### src/rtl/mem_access_unit.sv
`default_nettype none
// ============================================================================
//  Module      : mem_access_unit
//  Description : Load/store initiator for a word-addressed data memory.
//                Handles byte/half/word accesses with sign/zero-extended
//                loads and read-modify-write for sub-word stores.
//  Revision    : 1.0 - initial release
// ============================================================================
module mem_access_unit #(
    parameter int AW = 10
) (
    input  logic          clk,
    input  logic          rst_n,
    input  logic          req,
    input  logic          wr,
    input  logic [1:0]    size,
    input  logic          sext,
    input  logic [31:0]   addr,
    input  logic [31:0]   wdata,
    output logic          busy,
    output logic          done,
    output logic          err,
    output logic [31:0]   rdata,
    output logic [AW-1:0] mem_addr,
    output logic [31:0]   mem_din,
    output logic          mem_we,
    output logic          mem_re,
    input  logic [31:0]   mem_dout
);

    localparam logic [1:0] ST_IDLE   = 2'd0;
    localparam logic [1:0] ST_RD     = 2'd1;
    localparam logic [1:0] ST_RMW_RD = 2'd2;
    localparam logic [1:0] ST_WR     = 2'd3;

    localparam logic [1:0] SZ_BYTE = 2'b00;
    localparam logic [1:0] SZ_HALF = 2'b01;
    localparam logic [1:0] SZ_WORD = 2'b10;

    // The access direction is fully encoded by the state sequence, so the
    // latched request only keeps size, extension mode, address and data.
    logic [1:0]    state_q,  state_d;
    logic [1:0]    size_q,   size_d;
    logic          sext_q,   sext_d;
    logic [AW+1:0] addr_q,   addr_d;
    logic [31:0]   wdata_q,  wdata_d;
    logic          done_q,   done_d;
    logic          err_q,    err_d;
    logic [31:0]   rdata_q,  rdata_d;
    logic [31:0]   mem_din_q, mem_din_d;

    logic          w_misaligned;
    logic [4:0]    w_lane_shift;
    logic [31:0]   w_lane_data;
    logic [31:0]   w_lane_mask;
    logic [31:0]   w_load_ext;
    logic [31:0]   w_store_merge;
    logic          w_unused_addr;

    // Upper address bits alias onto the memory window and are deliberately dropped.
    assign w_unused_addr = ^addr[31:AW+2];

    // Request legality check on the raw inputs, evaluated at accept time.
    always_comb begin
        w_misaligned = 1'b0;
        case (size)
            SZ_HALF: w_misaligned = addr[0];
            SZ_WORD: w_misaligned = (addr[1:0] != 2'b00);
            SZ_BYTE: w_misaligned = 1'b0;
            default: w_misaligned = 1'b1;
        endcase
    end

    // Lane extraction for loads and lane merge for sub-word stores.
    always_comb begin
        w_lane_shift  = {addr_q[1:0], 3'b000};
        w_lane_data   = mem_dout >> w_lane_shift;
        w_lane_mask   = ((size_q == SZ_BYTE) ? 32'h0000_00FF : 32'h0000_FFFF) << w_lane_shift;
        w_store_merge = (mem_dout & ~w_lane_mask) | ((wdata_q << w_lane_shift) & w_lane_mask);
        case (size_q)
            SZ_BYTE: w_load_ext = sext_q ? {{24{w_lane_data[7]}}, w_lane_data[7:0]}
                                         : {24'h0, w_lane_data[7:0]};
            SZ_HALF: w_load_ext = sext_q ? {{16{w_lane_data[15]}}, w_lane_data[15:0]}
                                         : {16'h0, w_lane_data[15:0]};
            default: w_load_ext = mem_dout;
        endcase
    end

    // State and datapath registers; async reset aborts any access in flight.
    always_ff @(posedge clk or negedge rst_n) begin
        if (!rst_n) begin
            state_q   <= ST_IDLE;
            size_q    <= 2'b00;
            sext_q    <= 1'b0;
            addr_q    <= '0;
            wdata_q   <= 32'h0;
            done_q    <= 1'b0;
            err_q     <= 1'b0;
            rdata_q   <= 32'h0;
            mem_din_q <= 32'h0;
        end else begin
            state_q   <= state_d;
            size_q    <= size_d;
            sext_q    <= sext_d;
            addr_q    <= addr_d;
            wdata_q   <= wdata_d;
            done_q    <= done_d;
            err_q     <= err_d;
            rdata_q   <= rdata_d;
            mem_din_q <= mem_din_d;
        end
    end

    // Next-state and next-data logic.
    always_comb begin
        state_d   = state_q;
        size_d    = size_q;
        sext_d    = sext_q;
        addr_d    = addr_q;
        wdata_d   = wdata_q;
        done_d    = 1'b0;
        err_d     = 1'b0;
        rdata_d   = rdata_q;
        mem_din_d = mem_din_q;
        case (state_q)
            ST_IDLE: begin
                if (req) begin
                    size_d  = size;
                    sext_d  = sext;
                    addr_d  = addr[AW+1:0];
                    wdata_d = wdata;
                    if (w_misaligned) begin
                        // Rejected requests complete immediately without touching memory.
                        done_d = 1'b1;
                        err_d  = 1'b1;
                    end else if (!wr) begin
                        state_d = ST_RD;
                    end else if (size == SZ_WORD) begin
                        state_d   = ST_WR;
                        mem_din_d = wdata;
                    end else begin
                        state_d = ST_RMW_RD;
                    end
                end
            end
            ST_RD: begin
                rdata_d = w_load_ext;
                done_d  = 1'b1;
                state_d = ST_IDLE;
            end
            ST_RMW_RD: begin
                mem_din_d = w_store_merge;
                state_d   = ST_WR;
            end
            ST_WR: begin
                done_d    = 1'b1;
                mem_din_d = 32'h0;
                state_d   = ST_IDLE;
            end
            default: state_d = ST_IDLE;
        endcase
    end

    // Moore outputs decoded from registered state only.
    always_comb begin
        busy   = (state_q != ST_IDLE);
        mem_re = (state_q == ST_RD) || (state_q == ST_RMW_RD);
        mem_we = (state_q == ST_WR);
    end

    assign done     = done_q;
    assign err      = err_q;
    assign rdata    = rdata_q;
    assign mem_din  = mem_din_q;
    assign mem_addr = addr_q[AW+1:2];

endmodule
`default_nettype wire
### config.mk
export PLATFORM = ihp-sg13g2
export DESIGN_NAME = mem_access_unit
export DESIGN_NICKNAME = d
export VERILOG_FILES = /design/src/rtl/mem_access_unit.sv
export SDC_FILE = /design/constraint.sdc
export NUM_CORES = 1
export LEC_CHECK = 0
export ABC_AREA = 1
export BUFFER_PORTS_ARGS = -buffer_cell sg13g2_buf_2
export CAP_MARGIN = 30
export CELL_PAD_IN_SITES_DETAIL_PLACEMENT = 1
export CELL_PAD_IN_SITES_GLOBAL_PLACEMENT = 1
export CORE_MARGIN = 20
export CORE_UTILIZATION = 43
export DETAILED_ROUTE_END_ITERATION = 6
export PLACE_DENSITY = 0.91
export SYNTH_ARGS = -nofsm -noshare
export SYNTH_HDL_FRONTEND = slang
export SYNTH_SLANG_ARGS = --single-unit
### constraint.sdc
create_clock -name clk -period 1.7 [get_ports clk]
set_clock_uncertainty 0.15 [all_clocks]
set_input_delay 0.085 -clock clk [delete_from_list [all_inputs] [get_ports clk]]
set_output_delay 0.085 -clock clk [all_outputs]
set_load 0.05 [all_outputs]
### ihp-sg13g2_excerpts/config.mk
# Some lines of ihp-sg13g2/config.mk
# A value set with ?= is a default, which the design's own settings replace.
export DONT_USE_CELLS += \
sg13g2_lgcp_1 \
sg13g2_sighold \
sg13g2_slgcp_1 \
sg13g2_dfrbp_2
export IO_PLACER_V ?= Metal2
export IO_PLACER_H ?= Metal3
export CORE_MARGIN ?= 17.5
export PLACE_DENSITY ?= 0.65
export MIN_ROUTING_LAYER    ?= Metal2
export MAX_ROUTING_LAYER    ?= Metal5
### ihp-sg13g2_excerpts/tech.lef
# Some lines of ihp-sg13g2/lef/sg13g2_tech.lef
LAYER Metal1
  TYPE ROUTING ;
  DIRECTION HORIZONTAL ;
  PITCH 0.42 ;
  WIDTH 0.16 ;
END Metal1
LAYER Metal2
  TYPE ROUTING ;
  DIRECTION VERTICAL ;
  PITCH 0.48 ;
  WIDTH 0.20 ;
END Metal2
LAYER Metal3
  TYPE ROUTING ;
  DIRECTION HORIZONTAL ;
  PITCH 0.42 ;
  WIDTH 0.20 ;
END Metal3
LAYER Metal4
  TYPE ROUTING ;
  DIRECTION VERTICAL ;
  PITCH 0.48 ;
  WIDTH 0.20 ;
END Metal4
LAYER Metal5
  TYPE ROUTING ;
  DIRECTION HORIZONTAL ;
  PITCH 0.42 ;
  WIDTH 0.20 ;
END Metal5
# Some lines of ihp-sg13g2/lef/sg13g2_stdcell.lef
SITE CoreSite
  CLASS CORE ;
  SIZE 0.48 BY 3.78 ;
END CoreSite
### ihp-sg13g2_excerpts/setRC.tcl
# Some lines of ihp-sg13g2/setRC.tcl
# kohm/um and pF/um, for estimates until the routed wires are extracted.
set_layer_rc -layer Metal2 -resistance 2.53519E-03 -capacitance 1.69121E-04
set_layer_rc -layer Metal3 -resistance 1.54329E-03 -capacitance 1.82832E-04
set_layer_rc -layer Metal4 -resistance 6.31424E-04 -capacitance 1.66454E-04
set_layer_rc -layer Metal5 -resistance 6.84051E-04 -capacitance 8.57431E-05
set_wire_rc -signal -resistance 2.07259E-03 -capacitance 1.73072E-04
set_wire_rc -clock -resistance 2.48603E-03 -capacitance 1.44812E-04
### ihp-sg13g2_excerpts/cells.lib
/* An excerpt, not the whole library; the values are those that the flow read. It holds, for a
   selection of cell families, the type with the most total area after synthesis of the first run.
   It also covers part of the worst setup path after synthesis of the first run. Delay tables are
   given for some arcs of that path, cut to the rows and columns near its slews and loads. Other
   cells, attributes and tables are omitted. */
/* ihp-sg13g2/lib/sg13g2_stdcell_typ_1p20V_25C.lib */
library (sg13g2_stdcell_typ_1p20V_25C) {
  delay_model : table_lookup;
  capacitive_load_unit (1,pf);
  leakage_power_unit : "1pW";
  time_unit : "1ns";
  voltage_unit : "1V";
  input_threshold_pct_fall : 50;
  input_threshold_pct_rise : 50;
  nom_temperature : 25;
  nom_voltage : 1.2;
  output_threshold_pct_fall : 50;
  output_threshold_pct_rise : 50;
  slew_lower_threshold_pct_fall : 20;
  slew_lower_threshold_pct_rise : 20;
  slew_upper_threshold_pct_fall : 80;
  slew_upper_threshold_pct_rise : 80;
  operating_conditions (sg13g2_stdcell_typ_1p20V_25C) {
    process : 1;
    temperature : 25;
    voltage : 1.2;
  }
  lu_table_template (TIMING_DELAY_7x7ds1) {
    variable_1 : input_net_transition;
    variable_2 : total_output_net_capacitance;
  }
  cell (sg13g2_a21oi_1) {
    area : 9.072;
    cell_leakage_power : 114.477;
    pin (Y) {
      direction : "output";
      function : "!((A1*A2)+B1)";
    }
    pin (A1) {
      direction : "input";
      capacitance : 0.00301392;
    }
    pin (A2) {
      direction : "input";
      capacitance : 0.00304949;
    }
    pin (B1) {
      direction : "input";
      capacitance : 0.00287829;
    }
  }
  cell (sg13g2_dfrbpq_1) {
    area : 48.9888;
    cell_leakage_power : 510.516;
    pin (Q) {
      direction : "output";
      function : "IQ";
      timing () {
        related_pin : "CLK";
        timing_sense : non_unate;
        timing_type : rising_edge;
        cell_rise (TIMING_DELAY_7x7ds1) {
          index_1 ("0.0186, 0.0966, 0.174");
          index_2 ("0.001, 0.0234, 0.039");
          values ( \
            "0.156312, 0.221556, 0.264872", \
            "0.193883, 0.259702, 0.303134", \
            "0.219552, 0.28525, 0.328671" \
          );
        }
      }
    }
    pin (CLK) {
      direction : "input";
      capacitance : 0.00276968;
    }
    pin (D) {
      direction : "input";
      capacitance : 0.00141962;
    }
    pin (RESET_B) {
      direction : "input";
      capacitance : 0.00508666;
    }
    ff (IQ,IQN) {
      clear : "RESET_B'";
      clocked_on : "CLK";
      next_state : "D";
    }
  }
  cell (sg13g2_inv_16) {
    area : 34.4736;
    pin (Y) {
      direction : "output";
      function : "!(A)";
      timing () {
        related_pin : "A";
        timing_sense : negative_unate;
        timing_type : combinational;
        cell_fall (TIMING_DELAY_7x7ds1) {
          index_1 ("0.0186, 0.0966");
          index_2 ("0.001, 0.3744");
          values ( \
            "0.0189125, 0.0758374", \
            "0.0346355, 0.121172" \
          );
        }
      }
    }
    pin (A) {
      direction : "input";
      capacitance : 0.0435406;
    }
  }
  cell (sg13g2_nand2_1) {
    area : 7.2576;
    cell_leakage_power : 81.2456;
    pin (Y) {
      direction : "output";
      function : "!(A*B)";
    }
    pin (A) {
      direction : "input";
      capacitance : 0.00288593;
    }
    pin (B) {
      direction : "input";
      capacitance : 0.00297812;
    }
  }
  cell (sg13g2_nand3_1) {
    area : 9.072;
    pin (Y) {
      direction : "output";
      function : "!(A*B*C)";
      timing () {
        related_pin : "B";
        timing_sense : negative_unate;
        timing_type : combinational;
        cell_rise (TIMING_DELAY_7x7ds1) {
          index_1 ("0.0186, 0.0966");
          index_2 ("0.001, 0.0234, 0.039");
          values ( \
            "0.0295372, 0.0930953, 0.136422", \
            "0.057047, 0.136423, 0.18092" \
          );
        }
      }
    }
    pin (A) {
      direction : "input";
      capacitance : 0.00287977;
    }
    pin (B) {
      direction : "input";
      capacitance : 0.00300949;
    }
    pin (C) {
      direction : "input";
      capacitance : 0.00297917;
    }
  }
  cell (sg13g2_nor2_2) {
    area : 10.8864;
    pin (Y) {
      direction : "output";
      function : "!(A+B)";
      timing () {
        related_pin : "B";
        timing_sense : negative_unate;
        timing_type : combinational;
        cell_rise (TIMING_DELAY_7x7ds1) {
          index_1 ("0.0186, 0.0966");
          index_2 ("0.001, 0.0234, 0.039");
          values ( \
            "0.0310609, 0.0993172, 0.144975", \
            "0.0515849, 0.133242, 0.179925" \
          );
        }
      }
    }
    pin (A) {
      direction : "input";
      capacitance : 0.00580332;
    }
    pin (B) {
      direction : "input";
      capacitance : 0.00560432;
    }
  }
  cell (sg13g2_o21ai_1) {
    area : 9.072;
    cell_leakage_power : 126.64;
    pin (Y) {
      direction : "output";
      function : "!((A1+A2)*B1)";
    }
    pin (A1) {
      direction : "input";
      capacitance : 0.00337155;
    }
    pin (A2) {
      direction : "input";
      capacitance : 0.0033406;
    }
    pin (B1) {
      direction : "input";
      capacitance : 0.00320963;
    }
  }
}
# Yosys cells after proc, flatten, opt, wreduce, memory -nomap -nowiden
# Cells that the tools add are included.
dict set report word_totals {
  reg_bits 115
  in_bits 103
  output_inout_bits 79
  elab_cells 56
}
dict set report classes {
  eq_ne 10
  n_shift 3
  n_mux 19
  bitwise 4
  n_reduce_logical 11
}
# op n
set ops {}
lappend ops {{$mux 32} 6}
lappend ops {{$pmux 32 s3} 1}
lappend ops {{$and 32x32->32} 2}
lappend ops {{$pmux 32 s2} 1}
lappend ops {{$not 32->32} 1}
lappend ops {{$or 32x32->32} 1}
lappend ops {{$shl 16x5->32} 1}
lappend ops {{$shl 32x5->32} 1}
lappend ops {{$shr 32x5->16} 1}
lappend ops {{$mux 16} 1}
lappend ops {{$ne 2x2->1 const B} 4}
lappend ops {{$eq 2x1->1 const B} 3}
lappend ops {{$eq 2x2->1 const B} 3}
lappend ops {{$logic_not 2->1} 3}
lappend ops {{$mux 2} 3}
lappend ops {{$pmux 2 s3} 1}
lappend ops {{$reduce_and 5->1} 1}
lappend ops {{$mux 1} 4}
lappend ops {{$reduce_and 2->1} 2}
lappend ops {{$reduce_bool 2->1} 2}
lappend ops {{$pmux 1 s3} 1}
lappend ops {{$reduce_bool 3->1} 1}
lappend ops {{$pmux 1 s2} 1}
lappend ops {{$reduce_or 2->1} 1}
lappend ops {{$logic_or 1x1->1} 1}

# Longest topological paths before layout
# Gate-level depths: netlist of the first run.
dict set report logic_depth {
  word_depth 7
  ltp_mapped 11
  depth_no_buf 10
}

# Least setup slack after synthesis of the first run
# Ideal clock, no wire load.
dict set report synth_path {
  kind {register -> register}
  from {register addr_q[1]}
  to {register rdata_q[24] (netlist: rdata[24])}
  setup_ns 0.119
  t_arrival_ns 0.889
  required_ns 1.431
  path_slack_ns 0.543
  stages_incl_launch_ff 11
  n_path_buf 2
  synth_period_minus_slack_ns 1.157
  path_cell_list {dfrbpq_1 -> buf_16 -> inv_16 -> nor2_2 -> nand2_2 -> nand3_1 -> nand3_1 -> nand2_2 -> buf_8 -> nor2_2 -> nor2_2}
}
dict set report synth_between {
  elab_chain_cells 3
  word_cells_on_any_way 4
  cone_classes {1 x shift; 3 x mux}
}
# element line_no
set synth_rtl {}
lappend synth_rtl {{start: declaration} 45} ;# logic [AW+1:0] addr_q, addr_d;
lappend synth_rtl {{start signal: assignment} 105} ;# addr_q <= addr_d;
lappend synth_rtl {{$shr 32x5->16 *} 77} ;# w_lane_data = mem_dout >> w_lane_shift;
lappend synth_rtl {{$mux 32 (on tied branches)} {83, 81}}
lappend synth_rtl {{$pmux 32 s2 *} 80} ;# case (size_q)
lappend synth_rtl {{end signal: assignment} 109} ;# rdata_q <= rdata_d;
lappend synth_rtl {{end: declaration} 49} ;# logic [31:0] rdata_q, rdata_d;
# Every way passes the cells marked *; elsewhere a longest branch is shown, timed or not.
# A chain may end at the register's enable or synchronous reset.

# Worst setup path after layout of the first run
dict set report layout_path {
  from {register addr_q[0]}
  to {register mem_din_q[30] (netlist: mem_din[30])}
}
dict set report layout_between {
  elab_chain_cells 5
  word_cells_on_any_way 7
  cone_classes {2 x shift; 1 x mux; 4 x bitwise}
}
# element line_no
set layout_rtl {}
lappend layout_rtl {{$shl 16x5->32} 78} ;# w_lane_mask = ((size_q == SZ_BYTE) ? 32'h0000_00FF : 32'h0000_FFFF) << w_lane_shift;
lappend layout_rtl {{$not 32->32} 79} ;# w_store_merge = (mem_dout & ~w_lane_mask) | ((wdata_q << w_lane_shift) & w_lane_mask);
lappend layout_rtl {{$and 32x32->32} 79}
lappend layout_rtl {{$or 32x32->32 *} 79}
lappend layout_rtl {{$pmux 32 s3 *} 125} ;# case (state_q)
lappend layout_rtl {{end signal: assignment} 110} ;# mem_din_q <= mem_din_d;
lappend layout_rtl {{end: declaration} 50} ;# logic [31:0] mem_din_q, mem_din_d;
# Marks and branches as above.

# Cells and area after synthesis of the first run, for the excerpt's cell types
# cell_type n total_area_um2
set synth_cells_by_type {}
lappend synth_cells_by_type {dfrbpq_1 102 4996.9}
lappend synth_cells_by_type {nand2_1 221 1603.9}
lappend synth_cells_by_type {o21ai_1 85 771.1}
lappend synth_cells_by_type {a21oi_1 54 489.9}
lappend synth_cells_by_type {nor2_2 24 261.3}
lappend synth_cells_by_type {nand3_1 14 127.0}
lappend synth_cells_by_type {inv_16 1 34.5}
lappend synth_cells_by_type {{other types (19)} 267 2460.0}
lappend synth_cells_by_type {{all cells} 768 10744.5}

# Worst setup path after synthesis of the first run, arc by arc
# Ideal clock, no wire load.
dict set report synth_path_start {
  kind {register -> register}
  launch_clock_arrival_ns 0.0000
}
# cell_type arc edges input_transition_ns fanout output_load_pF arc_delay_ns out_arrival_ns
set synth_arcs {}
lappend synth_arcs {dfrbpq_1 {CLK to Q} {rise to rise} 0.0000 1 0.0173 0.1948 0.1948}
lappend synth_arcs {buf_16 {A to X} {rise to rise} 0.0798 10 0.0780 0.1010 0.2958}
lappend synth_arcs {inv_16 {A to Y} {rise to fall} 0.0357 10 0.0361 0.0283 0.3241}
lappend synth_arcs {nor2_2 {B to Y} {fall to rise} 0.0174 8 0.0290 0.1152 0.4393}
lappend synth_arcs {nand2_2 {A to Y} {rise to fall} 0.1359 1 0.0029 0.0602 0.4995}
lappend synth_arcs {nand3_1 {B to Y} {fall to rise} 0.0421 2 0.0060 0.0531 0.5526}
lappend synth_arcs {nand3_1 {A to Y} {rise to fall} 0.0483 1 0.0055 0.0819 0.6345}
lappend synth_arcs {nand2_2 {A to Y} {fall to rise} 0.0744 7 0.0267 0.0805 0.7150}
lappend synth_arcs {buf_8 {A to X} {rise to rise} 0.0718 10 0.0580 0.1042 0.8192}
lappend synth_arcs {nor2_2 {B to Y} {rise to fall} 0.0439 1 0.0055 0.0328 0.8519}
lappend synth_arcs {nor2_2 {B to Y} {fall to rise} 0.0352 1 0.0014 0.0367 0.8886}
dict set report synth_path_end {
  t_arrival_ns 0.8886
  required_ns 1.4314
  path_slack_ns 0.5428
}

==> results.json, run 1 <==
{
  "die_y_um": 198,
  "cts.sink_count": 102,
  "cp_data_required_time_ps": 1730,
  "worst-path-max-fanout": 8,
  "violations": "fanout limit",
  "arrival_ps": 1620,
  "antenna_found_initial": 0,
  "drc_errors": 0,
  "place_hpwl_mm": 23.6,
  "cts_buffer_depth": 2,
  "postCtsSetupBuffers": 0,
  "synth-seq-cells": 102,
  "min_from": "mem_dout[31]",
  "power_mw": 14.1,
  "outcome": "complete, but fails checks",
  "path_clk_slew_ps": 30,
  "fmax_ghz": 0.631,
  "max-vdd-ir-drop_mv": 34.0,
  "critPathLaunch": "addr_q[0]",
  "port_buffers": 161,
  "start_util_pct": 44.0,
  "drv_slew": 0,
  "total_leakage_power_nw": 605,
  "antenna_left": 0,
  "n_antenna_cell": 0,
  "synth_most_common_cell": "nand2_1",
  "wirelength_mm": 34.3,
  "path_cells": "buf_1, buf_1, nand2_1, o21ai_1, nand2_1, nand3_1, nand2_1, nand2_1, nand2_1",
  "drt-wirelength-per-cell_um": 31.9,
  "dr.pass1.iters": 5,
  "syn_area_per_cell_um2": 14.0,
  "grt_pass1_wl_mm": 50.9,
  "grt_pass1_vias": 6673,
  "cp_slowest_cell": "dfrbpq_1",
  "worst_pin_slew_ps": 494,
  "vias": 6457,
  "critPathBufInv": 2,
  "drv_cap": 0,
  "fin_util_pct": 59.5,
  "rsz0062_at_grt": "false",
  "synthCells": 768,
  "drive_gt1_share_pct": 24.6,
  "critPathKind": "flop to flop",
  "rows": 41,
  "worstSetupStartpointType": "flop",
  "cp-end-kind": "flop",
  "die-area_um2": 39200,
  "slew_headroom_pct": 80.3,
  "clkLatencyLatePin_ps": 310,
  "overflow": 0,
  "syn_to_final_growth_pct": 35.2,
  "cts_root_buf": "buf_8",
  "num_io_pins": 182,
  "regToRegStartpoint": "addr_q[0]",
  "taps": 0,
  "crit_family": "simple AND/OR/NAND/NOR gates",
  "setup_viol": 0,
  "post-route-period-util_pct": 93.2,
  "htreeDepth": 4,
  "ys_top_cells_by_area": "dfrbpq_1 (47%), nand2_1 (15%), o21ai_1 (7.2%)",
  "synth_commonest_cells": "nand2_1 (221), dfrbpq_1 (102), o21ai_1 (85), inv_1 (67), nor2_1 (58)",
  "syn_area_um2": 10700,
  "grtUsageTotal_pct": 11.7,
  "yosysTopAreaCell": "dfrbpq_1",
  "yosysSeqAreaShare_pct": 46.5,
  "n_fill_cell": 1714,
  "drv_fanout": 1,
  "yosys_warnings": 1,
  "fin_crit_ps": 1580,
  "crit_path_frequent_cell": "nand2_1",
  "synthesis.nets": 871,
  "cts_tree": "done",
  "tns_ps": 0,
  "core_um2": 24400,
  "routed_via_density": 6.00,
  "gp_congestion": 0.553,
  "die_x_um": 198,
  "yosys_most_used_dff": "dfrbpq_1",
  "synth_cell_types": 26,
  "p_per_area_nw_per_um2": 971,
  "numCtsBuffers": 17,
  "max_stage_delay_ps": 350,
  "finalHoldViolCount": 0,
  "grt_max_degree": 17,
  "hp-class": "input pin to flop",
  "first_iter_violations": 441,
  "yosysTopAreaCellShare_pct": 46.5,
  "nNetsFinal": 1171
}
per-stage QoR:
| stage | hold WS [ps] | std cells | instance area (um^2) | worst slack (ps) |
|---|---|---|---|---|
| 2_1_floorplan | 32.0 | 768 | 10700 | 543 |
| 3_3_place_gp | 127 | 966 | 12400 | 206 |
| 3_5_place_dp | 130 | 966 | 12400 | 157 |
| 4_1_cts | 10.2 | 1076 | 14500 | 115 |
| 5_1_grt | 55.8 | 1076 | 14500 | 13.5 |
| 6_report | 67.7 | 1076 | 14500 | 116 |
state kept, by name, indices dropped and copies added (netlist names):
register and flops:
state_q 2, size_q 2, addr_q 12, sext_q 1, mem_din 32, wdata_q 19, done 1, rdata 32
err 1
power breakdown:
part | switching [mW] | total [mW] | internal [mW]
Sequential | 0.528 | 5.43 | 4.90
Clock | 0.768 | 2.20 | 1.43
Combinational | 4.45 | 6.49 | 2.05
Total | 5.74 | 14.1 | 8.37
worst register-to-register path: stages (launching register included):
cell and delay, ps:
dfrbpq_1 350, buf_1 240, buf_1 190, nand2_1 90, o21ai_1 70, nand2_1 90, nand3_1 70, nand2_1 80
nand2_1 60, nand2_1 70
logic make-up (layout without fill, tap and decap cells):
family	count (synthesis)	after routing	share of synthesized area [%]
AND/OR/NAND/NOR	371	371	27.8
flip-flops	102	102	46.5
buffers and inverters	123	431	9.03
multiplexers	22	22	3.72
AO/OA/AOI/OAI	150	150	12.9
final cells by class:
| cell class | count | area [um^2] | area share, % |
|---|---|---|---|
| Clock buffer | 17 | 749 | 5.16 |
| Clock inverter | 10 | 54.4 | 0.375 |
| Inverter | 74 | 464 | 3.20 |
| Multi-Input combinational cell | 543 | 4780 | 32.9 |
| Sequential cell | 102 | 5000 | 34.4 |
| Timing Repair Buffer | 330 | 3490 | 24.0 |
per-layer routing:
layer	global-route usage [%]	vias to the layer above	routed length, um
Metal4	0.854	2	2180
Metal1	-	3128	-
Metal3	16.8	245	14000
Metal2	31.0	3082	18200
Metal5	0	-	1
final timing paths:
path,endpoint,slack [ps],depth (start not counted)
min in group asynchronous,wdata_q[12],250,2
setup / recovery,mem_din[30],120,9
hold / removal,rdata[31],70,5
max in group asynchronous,done,650,4
setup reg to reg,mem_din[30],120,9
hold reg to reg,mem_din[25],140,2
cells in the final DEF (no fill, tap or decap), drive strengths merged:
master | Yosys | layout
dfrbpq | 102 | 102
nor2 | 82 | 82
mux2 | 22 | 22
inv | 74 | 84
nand2 | 258 | 258
dlygate4sd3 | 0 | 83
a21oi | 55 | 55
nor2b | 7 | 7
a21o | 1 | 1
o21ai | 85 | 85
nor3 | 6 | 6
a22oi | 9 | 9
and2 | 1 | 1
nand2b | 3 | 3
nand3 | 14 | 14
buf | 49 | 264
what timing repair did:
item,4_1_cts,5_1_grt
hold endpoints to repair,102,0
endpoints found under the setup margin,0,2
hold buffers,83,0
gates resized for setup,0,1
(Power assumes the default switching activity.)
==> inputs of run 2 (changes only) <==
--- a/config.mk
+++ b/config.mk
@@ -13,7 +13,7 @@
 export CORE_MARGIN = 20
 export CORE_UTILIZATION = 43
 export DETAILED_ROUTE_END_ITERATION = 6
-export PLACE_DENSITY = 0.91
+export PLACE_DENSITY_LB_ADDON = 0.25
 export SYNTH_ARGS = -nofsm -noshare
 export SYNTH_HDL_FRONTEND = slang
 export SYNTH_SLANG_ARGS = --single-unit
==> run 2 against run 1 <==
Highest routed layer unchanged. Core utilization grew 0.074 points. Global-route usage shrank 0.88 points. Largest cell class unchanged. Sequential power shrank 1%. Non-clock buffer count shrank 4. Critical path type unchanged. Clock power is essentially flat. Via count shrank 4.3%. Flip-flop and latch count is the same. Combinational power shrank 2%. Largest power group unchanged. The flow still finishes with violations (fanout limit). Critical endpoint is now mem_din[4]. Register-to-register slack gained 40 ps. Fmax grew 2.6%.
==> results.json, run 2 (synthesized netlist as in run 1, its figures left out) <==
{
  "tns_ps": 0,
  "cts_root_buf": "buf_8",
  "core_um2": 24400,
  "start_util_pct": 44.0,
  "critPathKind": "flop to flop",
  "worstSetupPathDepth": 8,
  "outcome": "complete, but fails checks",
  "finalHoldViolCount": 0,
  "hold_path_depth": 2,
  "drv_slew": 0,
  "clkLatencyLatePin_ps": 300,
  "rows": 41,
  "die_x_um": 198,
  "crit_path_frequent_cell": "o21ai_1",
  "htreeDepth": 4,
  "drv_cap": 0,
  "cp_data_required_time_ps": 1730,
  "grt_pass1_vias": 6507,
  "nNetsFinal": 1167,
  "path_clk_slew_ps": 30,
  "r2r_cells": 8,
  "n_fill_cell": 1690,
  "grt_max_degree": 17,
  "routed_via_density": 5.77,
  "drt-wirelength-per-cell_um": 29.7,
  "wl_metal4_mm": 1.39,
  "grt_pass1_wl_mm": 47.6,
  "worst-path-max-fanout": 8,
  "n_antenna_cell": 0,
  "dr.pass1.iters": 4,
  "first_iter_violations": 354,
  "place_ws_ps": 208,
  "fin_util_pct": 59.6,
  "dpl-instance-area_um2": 12400,
  "wirelength_mm": 31.8,
  "dp.cells": 961,
  "drv_fanout": 1,
  "vias": 6182,
  "critPathBufInv": 3,
  "max_stage_delay_ps": 330,
  "hp-class": "flop to flop",
  "place_hpwl_mm": 23.9,
  "port_buffers": 161,
  "max-vdd-ir-drop_mv": 27.6,
  "drive_gt1_share_pct": 25.2,
  "antenna_found_initial": 0,
  "taps": 0,
  "final_cells": 1072,
  "die-area_um2": 39200,
  "p_per_area_nw_per_um2": 956,
  "post-route-period-util_pct": 90.8,
  "arrival_ps": 1570,
  "layout_commonest_cell": "nand2_1",
  "cp-end-kind": "flop",
  "worstSetupStartpointType": "flop",
  "path_cells": "nor2_2, buf_2, buf_1, buf_1, o21ai_1, o21ai_1, nand2_1, o21ai_1",
  "num_io_pins": 182,
  "wl_metal2_mm": 17.2,
  "overflow": 0,
  "gp_congestion": 0.556,
  "rsz0062_at_grt": "false",
  "syn_to_final_growth_pct": 35.4,
  "final_cell_mix": "nand2_1 (220), buf_2 (170), dfrbpq_1 (102), o21ai_1 (85), dlygate4sd3_1 (84)",
  "violations": "fanout limit",
  "setup_viol": 0,
  "grtUsageTotal_pct": 10.9,
  "power_mw": 13.9,
  "fin_hold_ws_ps": 147,
  "numCtsBuffers": 17,
  "cts_buffer_depth": 2,
  "cp_slowest_cell": "dfrbpq_1",
  "worst_pin_slew_ps": 314,
  "slew_headroom_pct": 87.5,
  "crit_family": "buffers and inverters",
  "total_leakage_power_nw": 615,
  "fin_crit_ps": 1540,
  "cts_tree": "done",
  "antenna_left": 0,
  "die_y_um": 198,
  "drc_errors": 0,
  "fmax_ghz": 0.648,
  "metal3WireLength_mm": 13.2,
  "design_area_um2": 14500,
  "cts.sink_count": 102,
  "finalWorstSetupSlack_ps": 156
}
run 2: cell count changes in the layout (fill, tap and decap cells not counted):
cell / delta
buf_8: +1
nand2_1: -1
nor2_1: -1
nand2_2: +1
buf_4: +2
buf_2: +1
nor2_2: +1
dlygate4sd3_1: +1
dfrbpq_1: +1
buf_1: -9
dfrbpq_2: -1
run 2: per-layer routing:
layer   up-vias  track usage, %  share of wire [%]
Metal1     3112               -                  -
Metal2     2910            28.9                 54
Metal3      157            15.9                 42
Metal4        3           0.125                4.4
Metal5        -               0              0.066
run 2: path summary, 6_finish.rpt:
| kind | endpoint | slack [ps] | from |
|---|---|---|---|
| max in group asynchronous | rdata[25] | 630 | rst_n |
| hold / removal | mem_din[24] | 150 | mem_din[24] |
| setup / recovery | mem_din[4] | 160 | addr_q[1] |
| hold reg to reg | mem_din[24] | 150 | mem_din[24] |
| setup reg to reg | mem_din[4] | 160 | addr_q[1] |
| min in group asynchronous | mem_din[0] | 320 | rst_n |
run 2: layout make-up:
cell class / instances / area (um^2) / share of cell area [%]
sequential: 102 / 5000 / 34.3
timing repair buffer: 326 / 3500 / 24.0
multi-input combinational: 543 / 4780 / 32.9
clock buffer: 17 / 749 / 5.15
inverter: 74 / 464 / 3.19
clock inverter: 10 / 54.4 / 0.374
run 2: where the power goes:
| part | internal (mW) | switching, mW | total [mW] |
|---|---|---|---|
| combinational | 2.07 | 4.30 | 6.37 |
| sequential | 4.89 | 0.474 | 5.37 |
| clock | 1.43 | 0.742 | 2.17 |
| total | 8.39 | 5.52 | 13.9 |
run 2: repair_timing:
item,CTS,global route
setup buffers,0,0
setup endpoints to repair,0,3
hold buffers,84,0
hold endpoints to repair,100,0
gates resized for setup,0,4
run 2: tightest hold or removal path, cell delays in order, from the launching register on:
cell and delay, ps:
dfrbpq_1 180, nand2_1 40, nand2_1 40
==> inputs of run 3 (changes only) <==
==> constraint.sdc (replaced) <==
create_clock -name clk -period 1.7 [get_ports clk]
set_clock_uncertainty 0.15 [all_clocks]
set_input_delay 0.255 -clock clk [delete_from_list [all_inputs] [get_ports clk]]
set_output_delay 0.255 -clock clk [all_outputs]
set_load 0.05 [all_outputs]
==> run 3 against run 2 <==
The flow still finishes with violations (fanout limit). Die area unchanged. Total power decreased by 1.3%. Final area decreased by 6.5%. Core utilization decreased by 3.9 points. Critical path depth increased by 3. Combinational power decreased by 3%. Clock power about the same. Routed wire length decreased by 6.4%. Critical path type is now input pin to flop.
==> results.json, run 3 (synthesized netlist as in run 1, its figures left out) <==
{
  "outcome": "complete, but fails checks",
  "violations": "fanout limit",
  "htreeDepth": 4,
  "register_area_um2": 5000,
  "dpl-instance-area_um2": 12400,
  "rsz0062_at_grt": "false",
  "r2r_cells": 11,
  "die_x_um": 198,
  "taps": 0,
  "drt-wirelength-per-cell_um": 29.3,
  "worstSetupStartpointType": "input pin",
  "worst-path-max-fanout": 8,
  "dr.pass1.iters": 4,
  "gp_congestion": 0.550,
  "n_fill_cell": 1707,
  "cts_buffer_depth": 2,
  "grt_pass1_vias": 6269,
  "drv_slew": 0,
  "setup_viol": 0,
  "nNetsFinal": 1113,
  "regToRegStartpoint": "addr_q[1]",
  "wl_metal4_mm": 1.11,
  "multiInputGateArea_um2": 4780,
  "place_ws_ps": 27.6,
  "r2r-end": "mem_din[22]",
  "metal3WireLength_mm": 13.0,
  "antenna_left": 0,
  "n_antenna_cell": 0,
  "total_leakage_power_nw": 665,
  "cts_tree": "done",
  "num_io_pins": 182,
  "worst_pin_slew_ps": 458,
  "hold_path_end": "wdata_q[6]",
  "drv_cap": 0,
  "cp_data_required_time_ps": 1740,
  "fmax_ghz": 0.628,
  "fin_crit_ps": 1590,
  "slew_headroom_pct": 81.7,
  "p_per_area_nw_per_um2": 1010,
  "core_um2": 24400,
  "numCtsBuffers": 17,
  "first_iter_violations": 297,
  "final_cell_mix": "nand2_1 (220), buf_2 (171), dfrbpq_1 (102), o21ai_1 (85), inv_1 (77)",
  "finalWorstSetupSlack_ps": 108,
  "routed_via_density": 5.76,
  "vias": 5864,
  "post-route-period-util_pct": 93.6,
  "overflow": 0,
  "wl_metal2_mm": 15.7,
  "finalHoldViolCount": 0,
  "path_clk_slew_ps": 30,
  "reg2reg_slack_ps": 200,
  "syn_to_final_growth_pct": 26.6,
  "cts.sink_count": 102,
  "drc_errors": 0,
  "postCtsSetupBuffers": 0,
  "hp-class": "input pin to flop",
  "port_buffers": 161,
  "cts_root_buf": "buf_8",
  "grt_pass1_wl_mm": 44.8,
  "wirelength_mm": 29.8,
  "cp-end-kind": "flop",
  "grtUsageTotal_pct": 10.2,
  "max-vdd-ir-drop_mv": 15.0,
  "min_from": "wdata[6]",
  "drv_fanout": 1,
  "critPathKind": "input pin to flop",
  "rows": 41,
  "place_hpwl_mm": 24.1,
  "clkLatencyLatePin_ps": 300,
  "die_y_um": 198,
  "design_area_um2": 13600,
  "drive_gt1_share_pct": 26.2,
  "power_mw": 13.7,
  "grt_max_degree": 17,
  "antenna_found_initial": 0,
  "hold_path_depth": 3,
  "layout_commonest_cell": "nand2_1",
  "top_layer": "Metal4",
  "start_util_pct": 44.0,
  "fin_hold_ws_ps": 16.9,
  "arrival_ps": 1630,
  "die-area_um2": 39200,
  "tns_ps": 0
}
-- run 3: cell types whose count changed in the layout (fill, tap and decap cells not counted) --
cell | previous run | this run
buf_1 | 66 | 72
buf_2 | 170 | 171
buf_4 | 4 | 1
dlygate4sd3_1 | 84 | 26
nor2_1 | 57 | 58
nor2_2 | 25 | 24
-- run 3: critical path, cell delays in order --
cell	delay [ps]
dlygate4sd3_1	360
buf_2	80
inv_1	60
nand3_1	100
nand2_1	60
nand3_1	110
nand2_2	110
buf_2	160
buf_1	170
nand2_1	110
nand2_1	50
-- run 3: layout make-up --
class / count / share of cell area [%]
timing repair buffer: 272 / 18.8
sequential: 102 / 36.7
clock inverter: 10 / 0.400
multi-input combinational: 543 / 35.1
clock buffer: 17 / 5.51
inverter: 74 / 3.41
-- run 3: how the worst max path moves through the flow --
stage / startpoint / end / slack (ps) / cells after the start
global placement: size[0] / mem_din[28] / 150 / 10
detailed placement: size[0] / mem_din[25] / 30 / 10
global route: addr[0] / mem_din[25] / 20 / 11
CTS: size[1] / mem_din[25] / 50 / 10
floorplan: state_q[0] / mem_re / 490 / 6
finish: addr[0] / mem_din[25] / 110 / 11
-- run 3: timing repair --
item / 4_1_cts / 5_1_grt
endpoints found under the setup margin: 0 / 13
resized for setup: 0 / 2
hold buffers: 26 / 0
endpoints found under the hold margin: 26 / 0
-- run 3: per-layer routing --
metal   GRT usage [%]  vias to the layer above
Metal5              0                        -
Metal4          0.376                        0
Metal3           15.6                      148
Metal2           26.2                     2713
Metal1              -                     3003
-- run 3: power by group --
group	internal (mW)	switching [mW]	total, mW
combinational	1.97	4.25	6.21
clock	1.43	0.744	2.17
sequential	4.89	0.445	5.34
-- run 3: through the flow --
step / std cells / util (%)
2_1_floorplan: 768 / -
3_3_place_gp: 965 / 50.7
3_5_place_dp: 965 / 50.7
4_1_cts: 1018 / 55.7
5_1_grt: 1018 / 55.8
6_report: 1018 / 55.8
